[config.mk]
export PLATFORM = asap7
export DESIGN_NAME = sm_addsub_seq
export DESIGN_NICKNAME = d
export VERILOG_FILES = /design/src/rtl/sm_arith_pkg.sv /design/src/rtl/sm_mag_unit.sv /design/src/rtl/sm_addsub_seq.sv
export SDC_FILE = /design/constraint.sdc
export NUM_CORES = 1
export LEC_CHECK = 0
export BUFFER_PORTS_ARGS = -buffer_cell BUFx3_ASAP7_75t_R
export CORE_MARGIN = 1.2
export CORE_UTILIZATION = 50
export CORNER = TC
export DETAILED_ROUTE_END_ITERATION = 8
export PLACE_DENSITY = 0.7
export RECOVER_POWER = 25
export SLEW_MARGIN = 20
export SYNTH_ARGS = -nofsm -noshare
export SYNTH_HDL_FRONTEND = slang
export SYNTH_HIERARCHICAL = 1
export SYNTH_MINIMUM_KEEP_SIZE = 0
export SYNTH_SLANG_ARGS = --single-unit
[constraint.sdc]
# times in ps, capacitances in fF
create_clock -name clk -period 1770 [get_ports clk]
set_input_delay 177 -clock clk [delete_from_list [all_inputs] [get_ports clk]]
set_output_delay 177 -clock clk [all_outputs]
set_load 2 [all_outputs]
[src/rtl/sm_arith_pkg.sv]
// sm_arith_pkg: shared FSM encoding, opcode constants and sign-magnitude field helpers
//   used by sm_addsub_seq and sm_mag_unit.
package sm_arith_pkg;

    typedef enum logic [1:0] {
        ST_IDLE = 2'd0,
        ST_CMP  = 2'd1,
        ST_CALC = 2'd2,
        ST_DONE = 2'd3
    } state_t;

    localparam logic OP_SUB = 1'b0;
    localparam logic OP_ADD = 1'b1;

    // Helpers take a 64-bit carrier plus the live width so one definition serves every WIDTH.
    function automatic logic sm_sign(input logic [63:0] x, input int w);
        return x[6'(w - 1)];
    endfunction

    function automatic logic [63:0] sm_mag(input logic [63:0] x, input int w);
        return x & ((64'd1 << (w - 1)) - 64'd1);
    endfunction

endpackage

[src/rtl/sm_mag_unit.sv]
// sm_mag_unit: combinational magnitude compare and add / larger-minus-smaller subtract.
//   i_x, i_y : MW-bit magnitudes
//   i_add    : 1 = o_res is i_x+i_y, 0 = o_res is |i_x-i_y|
//   o_ge     : i_x >= i_y
//   o_eq     : i_x == i_y
//   o_res    : MW+1-bit result, wide enough that the sum never wraps
module sm_mag_unit #(
    parameter int MW = 17
) (
    input  logic [MW-1:0] i_x,
    input  logic [MW-1:0] i_y,
    input  logic          i_add,
    output logic          o_ge,
    output logic          o_eq,
    output logic [MW:0]   o_res
);

    always_comb begin
        o_ge  = i_x >= i_y;
        o_eq  = i_x == i_y;
        o_res = i_add ? {1'b0, i_x} + {1'b0, i_y}
              : o_ge  ? {1'b0, i_x - i_y}
              :         {1'b0, i_y - i_x};
    end

endmodule

[src/rtl/sm_addsub_seq.sv]
// sm_addsub_seq: sequential sign-magnitude a-b / a+b with valid/ready at both ends.
//   clk, rst            : clock, asynchronous active-high reset
//   in_valid/in_ready   : operand handshake (in_ready high only in IDLE)
//   op                  : 0 = a-b, 1 = a+b
//   a, b                : WIDTH-bit sign-magnitude operands (MSB = sign)
//   out_valid/out_ready : result handshake
//   z                   : WIDTH+1-bit result (MSB = sign, never -0)
//   z_zero              : result magnitude is zero
//   busy                : unit is not in IDLE
module sm_addsub_seq
    import sm_arith_pkg::*;
#(
    parameter int WIDTH = 18
) (
    input  logic             clk,
    input  logic             rst,
    input  logic             in_valid,
    output logic             in_ready,
    input  logic             op,
    input  logic [WIDTH-1:0] a,
    input  logic [WIDTH-1:0] b,
    output logic             out_valid,
    input  logic             out_ready,
    output logic [WIDTH:0]   z,
    output logic             z_zero,
    output logic             busy
);

    localparam int MW = WIDTH - 1;

    state_t           r_state;
    logic [WIDTH-1:0] r_a;
    logic [WIDTH-1:0] r_b;
    logic             r_op;
    logic             r_same;
    logic             r_ge;
    logic             r_eq;
    logic             r_eff_bs;

    logic [MW-1:0]    w_a_mag;
    logic [MW-1:0]    w_b_mag;
    logic             w_a_sign;
    logic             w_eff_bs;
    logic             w_ge;
    logic             w_eq;
    logic [MW:0]      w_cmp_res;
    logic             w_calc_ge;
    logic             w_calc_eq;
    logic [MW:0]      w_calc_res;
    logic             w_zero;
    logic             w_sign;
    logic             w_unused;

    assign w_a_mag  = MW'(sm_mag(64'(r_a), WIDTH));
    assign w_b_mag  = MW'(sm_mag(64'(r_b), WIDTH));
    assign w_a_sign = sm_sign(64'(r_a), WIDTH);
    // Subtraction is addition of b with its sign flipped.
    assign w_eff_bs = sm_sign(64'(r_b), WIDTH) ^ (r_op == OP_SUB);

    sm_mag_unit #(.MW(MW)) u_cmp (
        .i_x   (w_a_mag),
        .i_y   (w_b_mag),
        .i_add (1'b0),
        .o_ge  (w_ge),
        .o_eq  (w_eq),
        .o_res (w_cmp_res)
    );

    sm_mag_unit #(.MW(MW)) u_calc (
        .i_x   (w_a_mag),
        .i_y   (w_b_mag),
        .i_add (r_same),
        .o_ge  (w_calc_ge),
        .o_eq  (w_calc_eq),
        .o_res (w_calc_res)
    );

    assign w_unused = ^{w_cmp_res, w_calc_ge, w_calc_eq};

    // A sum is zero only when both magnitudes are; a difference is zero exactly when they match.
    assign w_zero = r_same ? (w_calc_res == '0) : r_eq;
    // Forcing the sign low on zero also turns -0 operands into a canonical +0.
    assign w_sign = w_zero ? 1'b0 : (r_same || r_ge) ? w_a_sign : r_eff_bs;

    always_ff @(posedge clk or posedge rst) begin
        if (rst) begin
            r_state   <= ST_IDLE;
            r_a       <= '0;
            r_b       <= '0;
            r_op      <= 1'b0;
            r_same    <= 1'b0;
            r_ge      <= 1'b0;
            r_eq      <= 1'b0;
            r_eff_bs  <= 1'b0;
            in_ready  <= 1'b1;
            out_valid <= 1'b0;
            z         <= '0;
            z_zero    <= 1'b0;
            busy      <= 1'b0;
        end else begin
            case (r_state)
                ST_IDLE: if (in_valid) begin
                    r_a      <= a;
                    r_b      <= b;
                    r_op     <= op;
                    r_state  <= ST_CMP;
                    in_ready <= 1'b0;
                    busy     <= 1'b1;
                end
                ST_CMP: begin
                    r_same   <= w_a_sign == w_eff_bs;
                    r_ge     <= w_ge;
                    r_eq     <= w_eq;
                    r_eff_bs <= w_eff_bs;
                    r_state  <= ST_CALC;
                end
                ST_CALC: begin
                    z         <= {w_sign, w_calc_res};
                    z_zero    <= w_zero;
                    out_valid <= 1'b1;
                    r_state   <= ST_DONE;
                end
                ST_DONE: if (out_ready) begin
                    out_valid <= 1'b0;
                    in_ready  <= 1'b1;
                    busy      <= 1'b0;
                    r_state   <= ST_IDLE;
                end
                default: r_state <= ST_IDLE;
            endcase
        end
    end

endmodule

Word level (Yosys, flattened, before mapping)
Index checks and enable logic that the tools add are counted.
- register bits: 66
- word-level logic and storage cells: 50
- add/subtract/negate cells: 3
- order comparisons: 1
- eq/ne operators: 7
- mux-type cells: 15
- bitwise operators: 2
- reduce and logical (&&, ||, !) cells: 9
- operators by type and width (operator ; count):
    subtractor 17 bit ; 2
    adder 17 x 17 -> 18 bit ; 1
    zero test 18 bit ; 1
    2-to-1 mux 18 bit ; 1
    equality test 17 bit ; 1
    greater-or-equal comparator 17 bit ; 1
    2-to-1 mux 17 bit ; 1
    one-hot mux 2 bit (4 select lines) ; 1
    2-to-1 mux 1 bit ; 7
    one-hot mux 1 bit (2 select lines) ; 3
    AND reduction 2 bit ; 3
    equality test 2 bit (second input constant) ; 2
    2-to-1 mux 2 bit ; 2
    inequality test 2 bit (second input constant) ; 2
    nonzero test 2 bit ; 2
    AND reduction 3 bit ; 1
    equality test 2 x 1 -> 1 bit (second input constant) ; 1
    zero test 2 bit ; 1
    equality test 1 bit ; 1
    logical OR 1 bit ; 1
    inverter 1 bit ; 1
    bitwise XOR 1 bit ; 1

Logic depth before layout (Yosys ltp)
Gate-level depths: netlist of the first run.
- depth after elaboration: 6
- gate-level depth with buffers: 17
- gate-level depth less buffers: 16

By module
Netlist of the first run, hierarchy kept.
- modules (own cells, without submodules) (module ; times used ; cells each ; area each (um2) ; seq. area each (um2)):
    sm_mag_unit at u_calc ; 1 ; 445 ; 49.251 ; 0.000
    sm_addsub_seq ; 1 ; 291 ; 43.128 ; 25.019
    sm_mag_unit at u_cmp ; 1 ; 384 ; 40.897 ; 0.000

Worst setup path before layout of the first run
Ideal clock, no wire load.
- path kind: register to register
- start: register r_a[1]
- end: register z_zero
- setup time: 28.5 ps
- arrival time: 593.2 ps
- required time: 1741.5 ps
- path slack: 1148.3 ps
- stages on the path, launching flop included: 17
- buffers on the path: 2
- period minus slack after synthesis: 621.7 ps
- cell sequence: DFFASRHQNx1 -> INVx1 -> INVx2 -> AO21x1 -> AO222x2 -> OA211x2 -> OA21x2 -> BUFx6f -> OA21x2 -> INVx4 -> BUFx12f -> AO221x1 -> XNOR2x2 -> OR4x1 -> OR5x1 -> OR5x1 -> AOI22x1
- cells in the longest elaborated chain, start to end: 5
- elaborated cells on any way between the ends: 8
- those cells by class: add/sub (3); order compare (1); mux (3); reduce/logical (1)
- ends and longest elaborated chain (element ; line ; source):
    start: declaration ; sm_addsub_seq.sv:32 ; logic [WIDTH-1:0] r_a;
    start signal: assignment ; sm_addsub_seq.sv:88 ; r_a <= '0;
    start signal: assignment ; sm_addsub_seq.sv:103 ; r_a <= a;
    greater-or-equal comparator 17 bit ; sm_mag_unit.sv:19 ; o_ge = i_x >= i_y;
    via w_calc_ge ; sm_addsub_seq.sv:47 ; logic w_calc_ge;
    2-to-1 mux 17 bit ; sm_mag_unit.sv:22 ; : o_ge ? {1'b0, i_x - i_y}
    2-to-1 mux 18 bit ; sm_mag_unit.sv:21 ; o_res = i_add ? {1'b0, i_x} + {1'b0, i_y}
    via w_calc_res[2] ; sm_addsub_seq.sv:49 ; logic [MW:0] w_calc_res;
    zero test 18 bit ; sm_addsub_seq.sv:81 ; assign w_zero = r_same ? (w_calc_res == '0) : r_eq;
    2-to-1 mux 1 bit ; sm_addsub_seq.sv:81 ;
    end signal: assignment ; sm_addsub_seq.sv:119 ; z_zero <= w_zero;
    end: declaration ; sm_addsub_seq.sv:25 ; output logic z_zero,
The timed path passes the listed nets, and every way through them passes these cells.
A chain may end at the register's enable or synchronous reset.

Final worst setup path of the first run
- start: register r_a[2]
- end: register z_zero
The elaborated chain is that of the path after synthesis.

==> impl_summary.txt, run 1 <==
----------------------------------------------------
[Outcome]
  Result of the run ... complete, no violations

[Clock network]
  Post-CTS Setup Bufs ... 0
  Deepest clock path buffer count ... 2
  Clock sink count ... 66
  Post-CTS clock slew at the launch and capture registers of the worst setup and hold paths ... about 26 ps
  Count of hold buffers inserted by post-cts repair ... 0
  Number of H-tree branching levels ... 3
  TritonCTS clock tree ... built
  CTS root buffer ... BUFx4
  TritonCTS Buffers ... 9
  Clock latency on the worst-skew pair ... about 67 ps
  CTS-repair resized insts ... 0

[Timing]
  Final Max Tran Viols ... 0
  Tightest Pin Transition ... roughly 300 ps
  Aggregate negative setup slack ... 0 ps
  RSZ-0062 raised after global routing ... no
  Setup violators final ... 0
  Setup clock skew after layout ... about 6.6 ps
  Minimum hold slack ... 58.4 ps
  Post-route clock period utilization ... between 30 and 40%
  Count of final hold-check violations ... 0
  Max Clk Rate ... ~1.5 GHz
  Slew headroom ... roughly 4%
  Final critical delay including setup and external delays ... about 670 ps

[Setup path]
  Register-to-register setup slack ... between 1000 and 1500 ps
  Type of the worst setup path ... reg -> reg
  Slowest CP cell ... DFFASRHQNx1
  Top Family by Delay on Critical Path ... compound AO/OA/AOI/OAI gates
  Chain of cells forming the critical path ... INVx1 -> INVx1 -> AO221x1 -> AO222x2 -> OA211x2 -> OA21x2 -> OA21x2 -> INVx4 -> AO221x1 -> XNOR2x2 -> OR4x1 -> OR5x1 -> OR5x1 -> AOI22x1
  Worst Setup End Kind ... flip-flop
  Arrival time at the worst endpoint ... approximately 700 ps
  Reg2reg path depth ... 14
  Reg2Reg Launch Point ... r_a[2]
  Biggest fanout along the worst timing path ... 14
  Crit path buffers/inverters ... 3
  Kind of start point of the critical path ... flip-flop
  WP depth ... 14
  Endpoint of the worst register-to-register path ... z_zero
  Worst path max stage delay ... between 60 and 70 ps
  Required time of the critical path ... about 1800 ps

[GRT]
  Aggregate global-route resource usage ... 8.70%
  Overflow left after global routing ... 0
  Via count of the first global-routing pass ... around 6,600
  Maximum number of pins on one net before global-route repair ... 67
  First-pass GRT wire length ... between 3000 and 4000 microns

[Run]
  Max-cap viol count ... 0

[Layout]
  Cell area after layout ... 111 sq um
  Most common cell after layout, fill and taps aside ... INVx1
  Antenna cell count ... 0
  Share of the core filled with cells ... 55.5%
  Most frequent cells in the layout ... INVx1 (117), OA21x2 (90), NAND2x1 (88), DFFASRHQNx1 (66), TIEHIx1 (66)
  Share of layout cells above drive strength 1 ... between 40 and 50%
  Number of nets in the layout ... a little under 1,000
  Relative area change from synthesis to final layout ... 7.75%

[Drt]
  Number of vias per cell after detailed routing ... around 7.3
  DRC violations left ... 0
  Post-route antenna net violation count ... 0
  Total detailed-routing wirelength ... 2030 microns
  Sum of M3 wire segment lengths after detailed routing ... approximately 950 microns
  Number of detailed-routing iterations run before antenna repair ... 4
  Total length of routed M4 wires ... between 200 and 250 microns
  Avg WL per Cell ... ~2.0 microns
  Routed length on M2 ... roughly 840 microns
  Vias ... 7,572
  Iter 0 DRT Violations ... 206

[Floorplan]
  IO Count ... 64
  Vertical die dimension ... about 17 microns
  Die area ... 282 sq um
  Initial Utilization ... between 50% and 60%
  Num rows ... 52
  Width of the die ... between 15 and 20 microns
  Area of the core ... ~200 sq um

[Synthesis]
  Netlist Area Pre-Place ... around 100 sq um
  Warnings, synthesis ... 34
  Number of standard cells after synthesis ... 842
  Mean instance size in the synthesized netlist ... ~0.12 sq um

[Place]
  Half-perimeter wire length after placement ... 1590 microns
  RePlAce Congestion ... roughly 0.59
  Count of buffers from port buffering ... 63
  Area post-placement ... 110 sq um

[Hold path]
  Path category of the worst min-delay check ... reg -> reg
  Worst hold path stage count ... 1
  Launch point of the worst hold path ... z_zero
  Endpoint, Worst Hold ... z_zero

----------------------------------------------------
state kept, by name, indices dropped and copies added, names as in the netlist:
register,flops
in_ready,1
r_op,1
out_valid,1
r_eq,1
r_same,1
r_eff_bs,1
r_state,2
busy,1
r_a,18
r_ge,1
z_zero,1
z,19
r_b,18
worst max-delay path by stage:
stage,from,to
2_1_floorplan,r_a[1],z_zero
3_3_place_gp,r_a[2],z_zero
5_1_grt,r_a[2],z_zero
3_5_place_dp,r_a[2],z_zero
4_1_cts,r_a[2],z_zero
6_report,r_a[2],z_zero
through the flow:
step | setup WS, ps | cells
finish | 1105 | 1033
global route | 1090 | 1033
CTS | 1112 | 1033
detailed placement | 1119 | 1017
global placement | 1125 | 1017
floorplan | 1171 | 906
metal layers:
layer	global-route usage [%]	vias to the layer above	share of wire (%)
M5	1.75	0	1.8
M6	0	0	0
M1	-	2966	-
M4	2.22	28	10
M2	22.4	4155	41
M7	0	-	0
M3	16.1	423	47
cell type report:
| class | count | area, sq um |
|---|---|---|
| clock inverters | 3 | 0.321 |
| tie cells | 66 | 2.89 |
| repair buffers | 67 | 5.82 |
| fillers | 1106 | 89.4 |
| flip-flops and latches | 66 | 25.0 |
| multi-input cells | 589 | 67.0 |
| well taps | 104 | 3.03 |
| clock buffers | 13 | 1.71 |
| inverters | 125 | 5.74 |
worst reg2reg max path, stage delays in order, from the launching register on:
cell and delay, ps:
DFFASRHQNx1 66, INVx1 66, INVx1 48, AO221x1 40, AO222x2 42, OA211x2 45
OA21x2 42, OA21x2 41, INVx4 22, AO221x1 37, XNOR2x2 37, OR4x1 37
OR5x1 50, OR5x1 53, AOI22x1 17
Power of run 1 is not shown: default switching activity piles up to over one toggle a cycle in this logic, so the estimate is an artifact.
==> run 2, diff against run 1 <==
--- a/config.mk
+++ b/config.mk
@@ -5,12 +5,13 @@
 export SDC_FILE = /design/constraint.sdc
 export NUM_CORES = 1
 export LEC_CHECK = 0
+export ABC_AREA = 1
 export BUFFER_PORTS_ARGS = -buffer_cell BUFx3_ASAP7_75t_R
 export CORE_MARGIN = 1.2
 export CORE_UTILIZATION = 50
 export CORNER = TC
 export DETAILED_ROUTE_END_ITERATION = 8
-export PLACE_DENSITY = 0.7
+export PLACE_DENSITY = 0.72
 export RECOVER_POWER = 25
 export SLEW_MARGIN = 20
 export SYNTH_ARGS = -nofsm -noshare
==> constraint.sdc (replaced) <==
# times in ps, capacitances in fF
create_clock -name clk -period 572 [get_ports clk]
set_input_delay 57.2 -clock clk [delete_from_list [all_inputs] [get_ports clk]]
set_output_delay 57.2 -clock clk [all_outputs]
set_load 2 [all_outputs]
==> run 2 against run 1 <==
Compared with the run above: the run now ends with max-slew violations unresolved; synthesized cell count is 9.7% higher; count of clock-buffer cells in the layout stayed put; cell count rose by 11%; synthesized area grew 0.94%; register-to-register slack got worse by 1000 ps; clock skew is 1.6 ps lower; worst setup slack lost 1000 ps; utilization rose by 1.4 points.
==> impl_summary.txt, run 2 <==
----------------------------------------------------
[GRT]
  Aggregate global-route resource usage ... 8.33% (was 8.70%)
  Via count of the first global-routing pass ... 6,572 (was 6,612)
  Overflow left after global routing ... 0 (unchanged)
  Maximum number of pins on one net before global-route repair ... 76 (was 67)
  First-pass GRT wire length ... 3100 microns (was 3230 microns)

[Layout]
  Fill cell count ... 1,224 (was 1,106)
  Antenna cell count ... 0 (unchanged)
  Reg area ... 25.0 sq um (unchanged)
  Most frequent cells in the layout ... INVx1 (170), NOR2x1 (169), NAND2x1 (95), AOI21x1 (86), AO21x1 (73) (was INVx1 (117), OA21x2 (90), NAND2x1 (88), DFFASRHQNx1 (66), TIEHIx1 (66))
  Filler-free cell count of the finished design ... 1,151 (was 1,033)
  Share of the core filled with cells ... 56.9% (was 55.5%)
  Number of nets in the layout ... 1,086 (was 968)
  Most common cell after layout, fill and taps aside ... INVx1 (unchanged)
  Relative area change from synthesis to final layout ... 9.80% (was 7.75%)
  Top register by number of flip-flops ... z (unchanged)
  Area used by multi-input combinational logic ... 68.2 sq um (was 67.0 sq um)
  Registers with the highest flip-flop counts ... z x19, r_a x18, r_b x18 (unchanged)
  Share of layout cells above drive strength 1 ... 22.0% (was 42.6%)
  Cell area after layout ... 115 sq um (was 111 sq um)
  Max FFs per register ... 19 (unchanged)

[Floorplan]
  Num rows ... 52 (unchanged)
  Width of the die ... 16.9 microns (was 16.8 microns)
  IO Count ... 64 (unchanged)
  Initial Utilization ... 51.8% (was 51.5%)
  Vertical die dimension ... 16.9 microns (was 16.8 microns)
  Die area ... 284 sq um (was 282 sq um)
  Area of the core ... 202 sq um (was 201 sq um)

[Place]
  RePlAce Congestion ... 0.578 (was 0.588)
  Half-perimeter wire length after placement ... 1570 microns (was 1590 microns)
  Area post-placement ... 113 sq um (was 110 sq um)
  Count of buffers from port buffering ... 63 (unchanged)
  Cell count after placement ... 1,135 (was 1,017)

[Setup path]
  Biggest fanout along the worst timing path ... 17 (was 14)
  Arrival time at the worst endpoint ... 559 ps (was 708 ps)
  Endpoint of the worst register-to-register path ... z[18] (was z_zero)
  Kind of start point of the critical path ... flip-flop (unchanged)
  Reg2Reg Launch Point ... r_a[10] (was r_a[2])
  Register-to-register setup slack ... 58 ps (was 1105 ps)
  Worst Setup End Kind ... flip-flop (unchanged)
  Type of the worst setup path ... reg -> reg (unchanged)
  Reg2reg path depth ... 17 (was 14)
  Required time of the critical path ... 618 ps (was 1813 ps)

[Drt]
  Number of vias per cell after detailed routing ... 6.25 (was 7.33)
  Number of detailed-routing iterations run before antenna repair ... 2 (was 4)
  Vias ... 7,192 (was 7,572)
  Iter 0 DRT Violations ... 109 (was 206)
  DRC violations left ... 0 (unchanged)
  Post-route antenna net violation count ... 0 (unchanged)
  Avg WL per Cell ... 1.62 microns (was 1.97 microns)
  Total detailed-routing wirelength ... 1870 microns (was 2030 microns)

[Timing]
  Count of final hold-check violations ... 0 (unchanged)
  RSZ-0062 raised after global routing ... no (unchanged)
  Final critical delay including setup and external delays ... 514 ps (was 665 ps)
  Tightest Pin Transition ... 336 ps (was 307 ps)
  Setup clock skew after layout ... 4.97 ps (was 6.60 ps)
  Post-route clock period utilization ... 89.8% (was 37.6%)
  Final Max Tran Viols ... 39 (was 0)
  Max Clk Rate ... 1.95 GHz (was 1.50 GHz)
  Aggregate negative setup slack ... 0 ps (unchanged)
  Slew headroom ... -5.10% (was 3.98%)
  Setup violators final ... 0 (unchanged)

[Clock network]
  Clock sink count ... 66 (unchanged)
  TritonCTS Buffers ... 9 (unchanged)
  CTS root buffer ... BUFx4 (unchanged)
  Post-CTS clock slew at the launch and capture registers of the worst setup and hold paths ... 25 ps (was 26 ps)
  Deepest clock path buffer count ... 2 (unchanged)
  Count of hold buffers inserted by post-cts repair ... 0 (unchanged)
  Post-CTS Setup Bufs ... 0 (unchanged)
  Clock latency on the worst-skew pair ... 65 ps (was 67 ps)
  CTS-repair resized insts ... 0 (unchanged)
  TritonCTS clock tree ... built (unchanged)
  Number of H-tree branching levels ... 3 (unchanged)

[Hold path]
  Launch point of the worst hold path ... a[11] (was z_zero)
  Worst hold path stage count ... 2 (was 1)
  Endpoint, Worst Hold ... r_a[11] (was z_zero)
  Path category of the worst min-delay check ... in -> reg (was reg -> reg)

[Synthesis]
  Netlist Area Pre-Place ... 104 sq um (was 103 sq um)
  Number of standard cells after synthesis ... 924 (was 842)
  Mean instance size in the synthesized netlist ... 0.113 sq um (was 0.123 sq um)
  Warnings, synthesis ... 34 (unchanged)

[Outcome]
  Failing checks ... max-slew violations
  Result of the run ... finished, violations left (was complete, no violations)

[Run]
  Max-cap viol count ... 0 (unchanged)

----------------------------------------------------
run 2: how the worst max path moves through the flow:
| stage | from | to | slack (ps) | cells past startpoint |
|---|---|---|---|---|
| after floorplan | r_a[13] | z[18] | 100 | 20 |
| after global routing | r_a[13] | z[18] | 37 | 19 |
| after detailed placement | r_a[10] | z[18] | 59 | 17 |
| final | r_a[10] | z[18] | 58 | 17 |
| after CTS | r_a[10] | z[18] | 59 | 17 |
| after global placement | r_a[10] | z[18] | 72 | 17 |
run 2: metrics by stage:
stage | hold slack (ps) | setup WS (ps)
after floorplan | 54.9 | 99.8
after global placement | 56.8 | 72.4
after detailed placement | 57.6 | 59.0
after CTS | 5.32 | 58.5
after global routing | 1.64 | 36.7
final | 7.41 | 58.5
run 2: area by class of cell:
cell class,count,share of cell area (%)
clock inverters,3,0.216
flip-flops and latches,66,21.8
tie cells,66,2.52
clock buffers,13,1.28
inverters,181,7.11
multi-input cells,653,59.5
well taps,104,2.64
repair buffers,65,4.93
run 2: worst max-delay path, cell delays in order (launching register included):
cell and delay (ps):
DFFASRHQNx1 66, INVx1 43, XNOR2x1 40, INVx1 28
NOR2x1 38, NAND2x2 18, NOR2x2 19, AOI21x1 21
NAND2x2 56, AOI21x1 21, AOI21x1 20, XOR2x1 28
NOR2x1 16, NAND2x1 21, NOR2x1 15, NAND2x1 14
OAI21x1 12, OAI21x1 13
run 2: layer usage:
layer  vias to the layer above  part of all wire, %  GRT usage, %  wire length (microns)
M1                        3019                    -             -                      -
M2                        3869                   44          21.1                    822
M3                         271                   46          15.6                    861
M4                          33                  7.7          2.17                    143
M5                           0                  2.2          1.88                     41
M6                           0                    0             0                      0
M7                           -                    0             0                      0
Power of run 2 is left out for the same reason.
==> run 3, diff against run 2 <==
--- a/config.mk
+++ b/config.mk
@@ -5,7 +5,6 @@
 export SDC_FILE = /design/constraint.sdc
 export NUM_CORES = 1
 export LEC_CHECK = 0
-export ABC_AREA = 1
 export BUFFER_PORTS_ARGS = -buffer_cell BUFx3_ASAP7_75t_R
 export CORE_MARGIN = 1.2
 export CORE_UTILIZATION = 50
==> run 3 against run 2 <==
Compared with the run above: the flow now finishes without violations; worst hold slack better by 2.3 ps; non-clock buffer count is 63 higher; critical path depth is 2 lower; critical endpoint is now z_zero; critical path type unchanged; flip-flop and latch count stayed put; die area is 0.81% lower.
==> impl_summary.txt, run 3 (synthesized netlist as in run 1, its figures left out) <==
----------------------------------------------------
[GRT]
  Aggregate global-route resource usage ... 9.16% (was 8.33%)
  Maximum number of pins on one net before global-route repair ... 59 (was 76)
  Via count of the first global-routing pass ... 6,858 (was 6,572)
  Overflow left after global routing ... 0 (unchanged)
  First-pass GRT wire length ... 3400 microns (was 3100 microns)

[Drt]
  Total detailed-routing wirelength ... 2140 microns (was 1870 microns)
  Avg WL per Cell ... 1.95 microns (was 1.62 microns)
  Number of vias per cell after detailed routing ... 7.20 (was 6.25)
  Iter 0 DRT Violations ... 191 (was 109)
  DRC violations left ... 0 (unchanged)
  Total length of routed M4 wires ... 203 microns (was 143 microns)
  Post-route antenna net violation count ... 0 (unchanged)
  Number of detailed-routing iterations run before antenna repair ... 4 (was 2)
  Routed length on M2 ... 900 microns (was 822 microns)
  Vias ... 7,873 (was 7,192)
  Sum of M3 wire segment lengths after detailed routing ... 995 microns (was 861 microns)

[Setup path]
  Reg2Reg Launch Point ... r_a[1] (was r_a[10])
  Biggest fanout along the worst timing path ... 6 (was 17)
  Register-to-register setup slack ... 17 ps (was 58 ps)
  Endpoint of the worst register-to-register path ... z_zero (was z[18])
  Worst Setup End Kind ... flip-flop (unchanged)
  Arrival time at the worst endpoint ... 599 ps (was 559 ps)
  Crit. Startpoint ... r_a[1] (was r_a[10])
  Required time of the critical path ... 616 ps (was 618 ps)
  Capture point of the critical path ... z_zero (was z[18])
  Reg2reg path depth ... 15 (was 17)
  Kind of start point of the critical path ... flip-flop (unchanged)
  Type of the worst setup path ... reg -> reg (unchanged)

[Timing]
  Final Max Tran Viols ... 0 (was 39)
  Aggregate negative setup slack ... 0 ps (unchanged)
  Count of final hold-check violations ... 0 (unchanged)
  Slew headroom ... 5.01% (was -5.10%)
  Max Clk Rate ... 1.80 GHz (was 1.95 GHz)
  Tightest Pin Transition ... 304 ps (was 336 ps)
  Post-route clock period utilization ... 97.1% (was 89.8%)
  RSZ-0062 raised after global routing ... no (unchanged)
  Setup violators final ... 0 (unchanged)
  Setup clock skew after layout ... 4.43 ps (was 4.97 ps)
  Final critical delay including setup and external delays ... 555 ps (was 514 ps)
  Minimum hold slack ... 9.69 ps (was 7.41 ps)

[Layout]
  Relative area change from synthesis to final layout ... 13.0% (was 9.80%)
  Area used by multi-input combinational logic ... 67.0 sq um (was 68.2 sq um)
  Top register by number of flip-flops ... z (unchanged)
  Number of nets in the layout ... 1,029 (was 1,086)
  Most frequent cells in the layout ... BUFx3 (123), INVx1 (106), OA21x2 (90), NAND2x1 (88) (was INVx1 (170), NOR2x1 (169), NAND2x1 (95), AOI21x1 (86), AO21x1 (73))
  Reg area ... 25.0 sq um (unchanged)
  Share of layout cells above drive strength 1 ... 47.3% (was 22.0%)
  Fill cell count ... 1,137 (was 1,224)
  Most common cell after layout, fill and taps aside ... BUFx3 (was INVx1)
  Antenna cell count ... 0 (unchanged)
  Max FFs per register ... 19 (unchanged)
  Registers with the highest flip-flop counts ... z x19, r_a x18, r_b x18 (unchanged)

[Floorplan]
  IO Count ... 64 (unchanged)
  Width of the die ... 16.8 microns (was 16.9 microns)
  Die area ... 282 sq um (was 284 sq um)
  Area of the core ... 201 sq um (was 202 sq um)
  Initial Utilization ... 51.5% (was 51.8%)
  Num rows ... 52 (unchanged)
  Vertical die dimension ... 16.8 microns (was 16.9 microns)

[Clock network]
  CTS root buffer ... BUFx4 (unchanged)
  Deepest clock path buffer count ... 2 (unchanged)
  Clock sink count ... 66 (unchanged)
  Post-CTS clock slew at the launch and capture registers of the worst setup and hold paths ... 26 ps (was 25 ps)
  TritonCTS Buffers ... 9 (unchanged)
  Clock latency on the worst-skew pair ... 65 ps (about the same)
  TritonCTS clock tree ... built (unchanged)
  Number of H-tree branching levels ... 3 (unchanged)

[Run]
  Max-cap viol count ... 0 (unchanged)

[Place]
  Half-perimeter wire length after placement ... 1710 microns (was 1570 microns)
  RePlAce Congestion ... 0.580 (was 0.578)
  Count of buffers from port buffering ... 63 (unchanged)

[Outcome]
  Result of the run ... complete, no violations (was finished, violations left)

[Hold path]
  Path category of the worst min-delay check ... in -> reg (unchanged)

----------------------------------------------------
[run 3: how the worst min path moves through the flow]
stage | cells past startpoint | end | from | slack (ps)
finish | 2 | r_b[11] | b[11] | 10
global route | 2 | r_a[12] | a[12] | 5
CTS | 2 | r_b[11] | b[11] | 8
detailed placement | 1 | z_zero | z_zero | 59
global placement | 1 | z_zero | z_zero | 58
floorplan | 1 | r_state[0] | out_ready | 54
[run 3: critical path, cell delays in order (launching register included)]
cell and delay, ps:
DFFASRHQNx1 69, INVx2 23, BUFx3 30, FAx1 31, INVx1 17, MAJx2 33
AO221x1 30, OA211x2 43, OA21x2 27, AND3x1 17, AO221x1 29, XOR2x2 28
OR4x1 37, OR5x1 47, OR5x1 54, AOI22x1 16
[run 3: through the flow]
stage | worst slack (ps) | instances | area, sq um | utilization (%)
after global placement | 20.0 | 1071 | 114 | 56.9
after detailed placement | 13.3 | 1071 | 114 | 56.9
after global routing | 0.643 | 1094 | 117 | 58.2
after floorplan | 1.94 | 906 | 106 | -
after CTS | 4.79 | 1088 | 116 | 57.8
final | 16.6 | 1094 | 117 | 58.2
[run 3: cell type report]
type	count	share of cell area, %
flip-flops and latches	66	21.4
repair buffers	128	9.64
tie cells	66	2.47
well taps	104	2.59
inverters	125	5.10
clock buffers	11	1.11
multi-input cells	589	57.3
clock inverters	5	0.374
[run 3: what timing repair did]
action,in CTS,in global routing
endpoints found under the setup margin,0,2
hold buffers,1,0
setup buffers,0,6
hold endpoints to repair,1,0
resized for setup,0,10
[run 3: routing by layer]
metal	up-vias	global-route usage, %
M7	-	0
M6	2	0
M5	3	1.61
M4	34	2.45
M3	413	17.1
M2	4335	23.6
M1	3086	-
Power of run 3 is left out for the same reason.
